File: src/rtl/fir_inverse.sv
// fir_inverse: recovers 8-bit samples from the 3-tap filter output
// y[n] = 3*x[n] + 2*x[n-1] + x[n-2] using exact division by 3 with a
// 19-step restoring divider. Flags inexact or saturated results.
module fir_inverse (
  input  logic        clk_i,
  input  logic        rst_n,
  input  logic [17:0] result_i,
  input  logic        result_en_i,
  output logic [7:0]  data_o,
  output logic        data_valid_o,
  output logic        err_o,
  output logic        busy_o,
  output logic        drop_o
);

  typedef enum logic [1:0] {StIdle, StLoad, StDiv, StDone} state_e;

  state_e      state_q;
  logic [17:0] y_q;
  logic [7:0]  x1_q, x2_q;
  logic [18:0] mag_q;
  logic        neg_q;
  logic [1:0]  rem_q;
  logic [18:0] quo_q;
  logic [4:0]  cnt_q;
  logic [7:0]  data_q;
  logic        valid_q, err_q, busy_q, drop_q;

  logic [19:0] num;
  logic [18:0] num_mag;
  logic [2:0]  trial;
  logic        ge;
  logic [1:0]  rem_next;
  logic [19:0] quo_signed;
  logic        sat_hi, sat_lo;
  logic [7:0]  data_sat;

  // Numerator, one divider step and signed saturation of the quotient
  always_comb begin
    num = {{2{y_q[17]}}, y_q}
        - {{11{x1_q[7]}}, x1_q, 1'b0}
        - {{12{x2_q[7]}}, x2_q};
    // |num| never exceeds 131456, so 19 bits hold the two's-complement negation
    num_mag  = num[19] ? (~num[18:0] + 19'd1) : num[18:0];
    trial    = {rem_q, mag_q[18]};
    ge       = (trial >= 3'd3);
    // For trial in 3..5, trial-3 equals trial[1:0]+1 modulo 4
    rem_next = ge ? (trial[1:0] + 2'd1) : trial[1:0];
    quo_signed = neg_q ? (20'd0 - {1'b0, quo_q}) : {1'b0, quo_q};
    sat_hi   = ($signed(quo_signed) > 20'sd127);
    sat_lo   = ($signed(quo_signed) < -20'sd128);
    if (sat_hi) begin
      data_sat = 8'h7f;
    end else if (sat_lo) begin
      data_sat = 8'h80;
    end else begin
      data_sat = quo_signed[7:0];
    end
  end

  // Decode FSM with registered outputs and sample history
  always_ff @(posedge clk_i or negedge rst_n) begin
    if (!rst_n) begin
      state_q <= StIdle;
      y_q     <= '0;
      x1_q    <= '0;
      x2_q    <= '0;
      mag_q   <= '0;
      neg_q   <= 1'b0;
      rem_q   <= '0;
      quo_q   <= '0;
      cnt_q   <= '0;
      data_q  <= '0;
      valid_q <= 1'b0;
      err_q   <= 1'b0;
      busy_q  <= 1'b0;
      drop_q  <= 1'b0;
    end else begin
      valid_q <= 1'b0;
      drop_q  <= result_en_i && (state_q != StIdle);
      unique case (state_q)
        StIdle: begin
          if (result_en_i) begin
            y_q     <= result_i;
            busy_q  <= 1'b1;
            state_q <= StLoad;
          end
        end
        StLoad: begin
          neg_q   <= num[19];
          mag_q   <= num_mag;
          rem_q   <= '0;
          quo_q   <= '0;
          cnt_q   <= 5'd18;
          state_q <= StDiv;
        end
        StDiv: begin
          rem_q <= rem_next;
          quo_q <= {quo_q[17:0], ge};
          mag_q <= {mag_q[17:0], 1'b0};
          cnt_q <= cnt_q - 5'd1;
          if (cnt_q == 5'd0) begin
            state_q <= StDone;
          end
        end
        StDone: begin
          data_q  <= data_sat;
          err_q   <= (rem_q != 2'd0) | sat_hi | sat_lo;
          valid_q <= 1'b1;
          x2_q    <= x1_q;
          x1_q    <= data_sat;
          busy_q  <= 1'b0;
          state_q <= StIdle;
        end
        default: state_q <= StIdle;
      endcase
    end
  end

  assign data_o       = data_q;
  assign data_valid_o = valid_q;
  assign err_o        = err_q;
  assign busy_o       = busy_q;
  assign drop_o       = drop_q;

endmodule

File: config.mk
export PLATFORM = asap7
export DESIGN_NAME = fir_inverse
export DESIGN_NICKNAME = d
export VERILOG_FILES = /design/src/rtl/fir_inverse.sv
export SDC_FILE = /design/constraint.sdc
export NUM_CORES = 1
export LEC_CHECK = 0
export BUFFER_PORTS_ARGS = -buffer_cell BUFx3_ASAP7_75t_R
export CORE_ASPECT_RATIO = 0.6
export CORE_MARGIN = 1.2
export CORE_UTILIZATION = 55
export CORNER = TC
export CTS_CLUSTER_DIAMETER = 8
export DETAILED_ROUTE_END_ITERATION = 6
export GPL_ROUTABILITY_DRIVEN = 0
export PLACE_DENSITY = 0.77
export SKIP_CTS_REPAIR_TIMING = 1
export SLEW_MARGIN = 20
export SYNTH_ARGS = -nofsm -noshare
export SYNTH_HDL_FRONTEND = slang
export SYNTH_SLANG_ARGS = --single-unit
File: constraint.sdc
# times in ps, capacitances in fF
create_clock -name clk_i -period 980 [get_ports clk_i]
set_clock_uncertainty 15 [all_clocks]
set_input_delay 49 -clock clk_i [delete_from_list [all_inputs] [get_ports clk_i]]
set_output_delay 49 -clock clk_i [all_outputs]
set_load 5 [all_outputs]
==> out/results.txt, run 1 <==
outcome -> completed
pin count of the biggest net entering global routing -> 61
M3 routed WL -> 781 um
syn avg cell area -> 0.143 um^2
Worst Tran Pin Value -> 228 ps
Slew HR -> 28.7%
FILL cells -> 783
Area growth, synth to finish -> 12.9%
M2 WL -> 709 um
top-area cell type share of the netlist area -> 36.1%
Port-buffer cells -> 32
vias per inst -> 7.45
sequential cell area -> 32.6 um^2
Worst-path clk slew -> 29 ps
first-pass GRT wire length -> 2760 um
CTS buffer count -> 9
Detail Route Antenna Nets -> 0
critical path required time -> 1014 ps
CTS tree -> built
drt wl/cell -> 2.00 um
largest cells by area after synthesis -> DFFASRHQNx1, XNOR2x2, AO21x1
CP Capture Type -> register
nets -> 816
post-synthesis cell area -> 90.2 um^2
Overflow after GRT -> 0
Max Cap Viol -> 0
gr usage total -> 8.85%
Yosys top cell by area -> DFFASRHQNx1
top-level I/O count -> 33
Max Fclk -> 1.47 GHz
post-synthesis sequential area ratio -> 36.1%
Final Cell Area -> 102 um^2
die width -> 18.9 um
HPWL after detailed placement -> 1240 um
Root Buffer -> BUFx4
final period utilization -> 69.5%
1st-pass router iterations -> 4
YS warnings -> 1
vias in the first global route -> 5512
Hold Crit Class -> input port to register
Seq cells post-synth -> 86
type of element launching the critical path -> register
Clock Tree Buf Depth -> 2
Core ar. -> 160 um^2
# DRC -> 0
final setup fails -> 0
Clock H-tree levels -> 3
Clk Latency, worst-skew pair -> 66 ps
DRT Wirelength -> 1710 um
WS Path Type -> register to register
Multi-input gate area -> 52.5 um^2
final count of hold timing violations -> 0
Cells after Synth -> 631
Non-Filler Instances -> 855
Post-Place Cell Area -> 97.2 um^2
minimum clock period after layout -> 681 ps
crit path max fanout -> 11
Sink Count -> 86
antenna fix cells -> 0
Hold Startpoint -> result_en_i
setup_tns -> 0 ps
RSZ-0062 raised after global routing -> false
ratio of cells with drive above 1 in the final layout -> 34.9%
Hold WS -> 5.08 ps
die area -> 233 um^2
Slew Limit Fails -> 0
Placed Cells -> 799
RR Startpoint -> data_o[7]$_DFFE_PN0P_
WP data arrival -> 715 ps
routed vias -> 6369
DIE HEIGHT -> 12.3 um
starting DRC count in detailed routing -> 204
worst setup path startpoint -> data_o[7]$_DFFE_PN0P_
Rows -> 36
Synth cell types -> 46
Initial Util -> 56.4%
M4 WL -> 193 um
==> cell usage after synthesis, drive strengths merged <==
| master | number |
|---|---|
| AND2 | 26 |
| AND3 | 13 |
| AND4 | 7 |
| AND5 | 5 |
| AO21 | 50 |
| AO22 | 3 |
| AO221 | 3 |
| AO31 | 1 |
| AO32 | 7 |
| AOI21 | 22 |
| AOI211 | 4 |
| AOI22 | 9 |
| AOI221 | 3 |
| BUF | 25 |
| DFFASRHQN | 86 |
| FA | 17 |
| INV | 70 |
| MAJ | 15 |
| NAND2 | 48 |
| NAND3 | 2 |
| NOR2 | 37 |
| NOR3 | 1 |
| OA21 | 23 |
| OA211 | 22 |
| OA22 | 1 |
| OA222 | 1 |
| OA31 | 3 |
| OAI21 | 6 |
| OAI22 | 14 |
| OR2 | 24 |
| OR3 | 7 |
| OR4 | 8 |
| OR5 | 4 |
| TIEHI | 1 |
| XNOR2 | 40 |
| XOR2 | 23 |
==> worst max-delay path, stage by stage (launching register included) <==
cell and delay (ps):
DFFASRHQNx1 141, FAx1 161, MAJx2 58, INVx1 13
OR5x1 32, AOI221x1 30, OR4x1 38, OA211x2 41
XNOR2x2 44, OA31x2 38, XOR2x2 33, AO21x1 18
==> path summary, 6_finish.rpt <==
kind                       slack (ps)                endpoint  cells after the start
max                               299   mag_q[14]$_DFFE_PN0P_                     11
min                                 5  state_q[0]$_DFFE_PN0P_                      3
max reg2reg                       299   mag_q[14]$_DFFE_PN0P_                     11
min reg2reg                        42   quo_q[18]$_DFFE_PN0P_                      1
max in group asynchronous         868     x2_q[5]$_DFFE_PN0P_                      3
min in group asynchronous          13   mag_q[16]$_DFFE_PN0P_                      3
==> cell families after synthesis <==
kind of cell	count (synthesis)	synth area share, %
other	1	0.0485
AOI/OAI and AO/OA	172	22.3
xor gates and xnor gates	63	11.2
buffers and inverters	95	5.64
DFF	86	36.1
and+or+nand+nor	182	18.7
adders and majority gates	32	6.03
==> per-stage QoR <==
| step | utilization [%] | setup WS [ps] |
|---|---|---|
| after floorplan | - | 328 |
| after global placement | 60.7 | 314 |
| after detailed placement | 60.7 | 306 |
| after CTS | 61.8 | 300 |
| after global routing | 63.6 | 277 |
| final | 63.6 | 299 |
==> state kept, by name (all words and copies together) (netlist names) <==
register      count
mag_q            19
quo_q            19
y_q              18
data_o            8
x2_q              8
cnt_q             5
rem_q             2
state_q           2
busy_o            1
data_valid_o      1
drop_o            1
err_o             1
neg_q             1
==> layout make-up <==
class                           instances  area share, %
Inverter                               70           3.08
Clock buffer                           12           1.35
Tie cell                               86           3.69
Clock inverter                          4          0.343
Tap cell                               72           2.06
Sequential cell                        86           32.0
Timing Repair Buffer                   76           5.95
Multi-Input combinational cell        449           51.5
==> cells in the final DEF, fill, tap and decap left out, types with 3 or more instances in the layout <==
cell type / count
NAND2x1: 48
AND2x2: 26
TIEHIx1: 86
OR5x1: 4
AOI211x1: 4
AO221x1: 3
XNOR2x2: 39
MAJx2: 15
AND5x1: 4
OAI21x1: 6
OR2x2: 23
OR4x1: 8
OA21x2: 23
FAx1: 17
AO32x1: 7
INVx1: 68
OAI22x1: 14
AND4x1: 7
OA31x2: 3
AOI221x1: 3
AOI22x1: 9
DFFASRHQNx1: 86
XOR2x2: 22
AO21x1: 50
AO22x1: 3
BUFx2: 41
BUFx3: 36
OR3x1: 7
BUFx4: 9
AOI21x1: 22
NOR2x1: 37
AND3x1: 12
OA211x2: 22
==> routing by layer <==
metal | vias to the layer above | global-route usage [%] | part of all wire (%)
M2 | 3596 | 24.0 | 42
M7 | - | 0 | 0
M3 | 420 | 15.6 | 46
M1 | 2323 | - | -
M4 | 30 | 2.42 | 11
M6 | 0 | 0 | 0
M5 | 0 | 1.47 | 1.4
Power of run 1 is left out: the tool's default activity adds up to more than one toggle a clock period on the data nets, which glitch-free logic cannot reach.
==> run 2: changes to the inputs <==
--- a/config.mk
+++ b/config.mk
@@ -13,7 +13,7 @@
 export CTS_CLUSTER_DIAMETER = 8
 export DETAILED_ROUTE_END_ITERATION = 6
 export GPL_ROUTABILITY_DRIVEN = 0
-export PLACE_DENSITY = 0.77
+export PLACE_DENSITY = 0.8
 export SKIP_CTS_REPAIR_TIMING = 1
 export SLEW_MARGIN = 20
 export SYNTH_ARGS = -nofsm -noshare
==> constraint.sdc (replaced) <==
# times in ps, capacitances in fF
create_clock -name clk_i -period 545 [get_ports clk_i]
set_clock_uncertainty 15 [all_clocks]
set_input_delay 27.25 -clock clk_i [delete_from_list [all_inputs] [get_ports clk_i]]
set_output_delay 27.25 -clock clk_i [all_outputs]
set_load 5 [all_outputs]
==> out/results.txt, run 2 (synthesized netlist as in run 1, its figures left out) <==
Port-buffer cells -> 32 (unchanged)
HPWL after detailed placement -> 1320 um (+6.5%)
vias per inst -> 7.29 (-2.1%)
Slew Limit Fails -> 0 (unchanged)
DIE HEIGHT -> 12.3 um (unchanged)
Core ar. -> 160 um^2 (unchanged)
M3 routed WL -> 967 um (+24%)
Largest regs -> mag_q: 19 flops, quo_q: 19 flops, y_q: 18 flops
Clock Tree Buf Depth -> 2 (unchanged)
Rows -> 36 (unchanged)
RSZ-0062 raised after global routing -> true
final count of hold timing violations -> 0 (unchanged)
nets -> 912 (+12%)
first-pass GRT wire length -> 2840 um (+3.1%)
Root Buffer -> BUFx4
drt wl/cell -> 2.04 um (+2.2%)
Worst Tran Pin Value -> 189 ps (-39.0 ps)
die area -> 233 um^2 (unchanged)
dpl ws -> -53.1 ps (-359 ps)
antenna fix cells -> 0 (unchanged)
Area growth, synth to finish -> 23.2%
ratio of cells with drive above 1 in the final layout -> 42.5% (+7.7 points)
outcome -> complete, but fails checks
FILL cells -> 677 (-14%)
Detail Route Antenna Nets -> 0 (unchanged)
final setup fails -> 17 (+17)
Clk Latency, worst-skew pair -> 67 ps (about the same)
routed vias -> 6936 (+8.9%)
1st-pass router iterations -> 4 (unchanged)
starting DRC count in detailed routing -> 189 (-7.4%)
Hold Crit Class -> input port to async pin
# DRC -> 0 (unchanged)
WP data arrival -> 595 ps (-120 ps)
final period utilization -> 103% (+33 points)
Sink Count -> 86 (unchanged)
Post-Place Cell Area -> 101 um^2 (+4.3%)
DRT Wirelength -> 1940 um (+14%)
fin worst setup slack -> -16.3 ps (-315 ps)
vias in the first global route -> 5763 (+4.6%)
type of element launching the critical path -> register
gr usage total -> 9.14% (+0.30 points)
setup_tns -> -194 ps (-194 ps)
top-level I/O count -> 33 (unchanged)
WS Path Type -> register to register
CTS buffer count -> 9 (unchanged)
commonest non-fill, non-tap cell in the layout -> BUFx3
sequential cell area -> 32.6 um^2 (unchanged)
number of cells on the worst reg-to-reg path -> 15 (+4)
Worst-path clk slew -> 30 ps (+2 ps)
reg2reg setup slack -> -16 ps (-315 ps)
CP Capture Type -> register
Final Cell Area -> 111 um^2 (+9.1%)
Multi-input gate area -> 52.8 um^2 (+0.56%)
failing checks -> negative setup slack
die width -> 18.9 um (unchanged)
M2 WL -> 714 um (+0.71%)
RR Startpoint -> x2_q[7]$_DFFE_PN0P_
crit path max fanout -> 6 (-5)
M4 WL -> 238 um (+23%)
Slew HR -> 40.8% (+12 points)
critical path required time -> 579 ps (-435 ps)
Initial Util -> 56.4% (unchanged)
Max Cap Viol -> 0 (unchanged)
pin count of the biggest net entering global routing -> 50 (-18%)
Overflow after GRT -> 0 (unchanged)
minimum clock period after layout -> 561 ps (-120 ps)
Max Fclk -> 1.78 GHz (+21%)
CTS tree -> built
Reg-to-Reg End -> mag_q[13]$_DFFE_PN0P_
commonest non-fill, non-tap cells in the layout -> BUFx3, DFFASRHQNx1, TIEHIx1, INVx1, BUFx2
Clock H-tree levels -> 3 (unchanged)
DR top layer -> M5
[run 2: worst max-delay path by stage]
stage	from	to	cells past startpoint
6_report	x2_q[7]$_DFFE_PN0P_	mag_q[13]$_DFFE_PN0P_	15
5_1_grt	x2_q[7]$_DFFE_PN0P_	mag_q[13]$_DFFE_PN0P_	15
3_3_place_gp	y_q[2]$_DFFE_PN0P_	mag_q[14]$_DFFE_PN0P_	12
3_5_place_dp	y_q[2]$_DFFE_PN0P_	mag_q[14]$_DFFE_PN0P_	12
4_1_cts	y_q[2]$_DFFE_PN0P_	mag_q[14]$_DFFE_PN0P_	12
2_1_floorplan	data_o[7]$_DFFE_PN0P_	mag_q[1]$_DFFE_PN0P_	12
[run 2: final cells by class]
cell class                 count  area share (%)
clock inverter                 6           0.656
tie                           86            3.38
clock buffer                  10            1.01
multi-input combinational    449            47.5
sequential                    86            29.3
inverter                      70            2.86
tap                           72            1.89
timing repair buffer         172            13.4
[run 2: stage by stage]
step | hold WS, ps | std cells | util (%)
3_3_place_gp | 33.9 | 843 | 63.4
5_1_grt | 7.71 | 951 | 69.4
6_report | 1.59 | 951 | 69.4
4_1_cts | -41.0 | 859 | 64.5
2_1_floorplan | -8.91 | 716 | -
3_5_place_dp | 34.7 | 843 | 63.4
[run 2: layer usage]
| layer | track usage, % | vias to the layer above |
|---|---|---|
| M3 | 17.3 | 539 |
| M6 | 0 | 0 |
| M5 | 1.28 | 0 |
| M4 | 2.37 | 18 |
| M1 | - | 2518 |
| M7 | 0 | - |
| M2 | 23.8 | 3861 |
[run 2: worst max-delay path: stages (launching register included)]
cell and delay [ps]:
DFFASRHQNx1 75, BUFx6f 31, BUFx3 22, FAx1 59, BUFx6f 32, MAJx2 30, INVx2 10, OR5x1 33
AOI221x1 26, OR4x1 41, OA211x2 42, XNOR2x2 35, BUFx6f 22, OA21x2 18, XOR2x2 33, AO21x1 18
Power of run 2 is left out for the same reason.
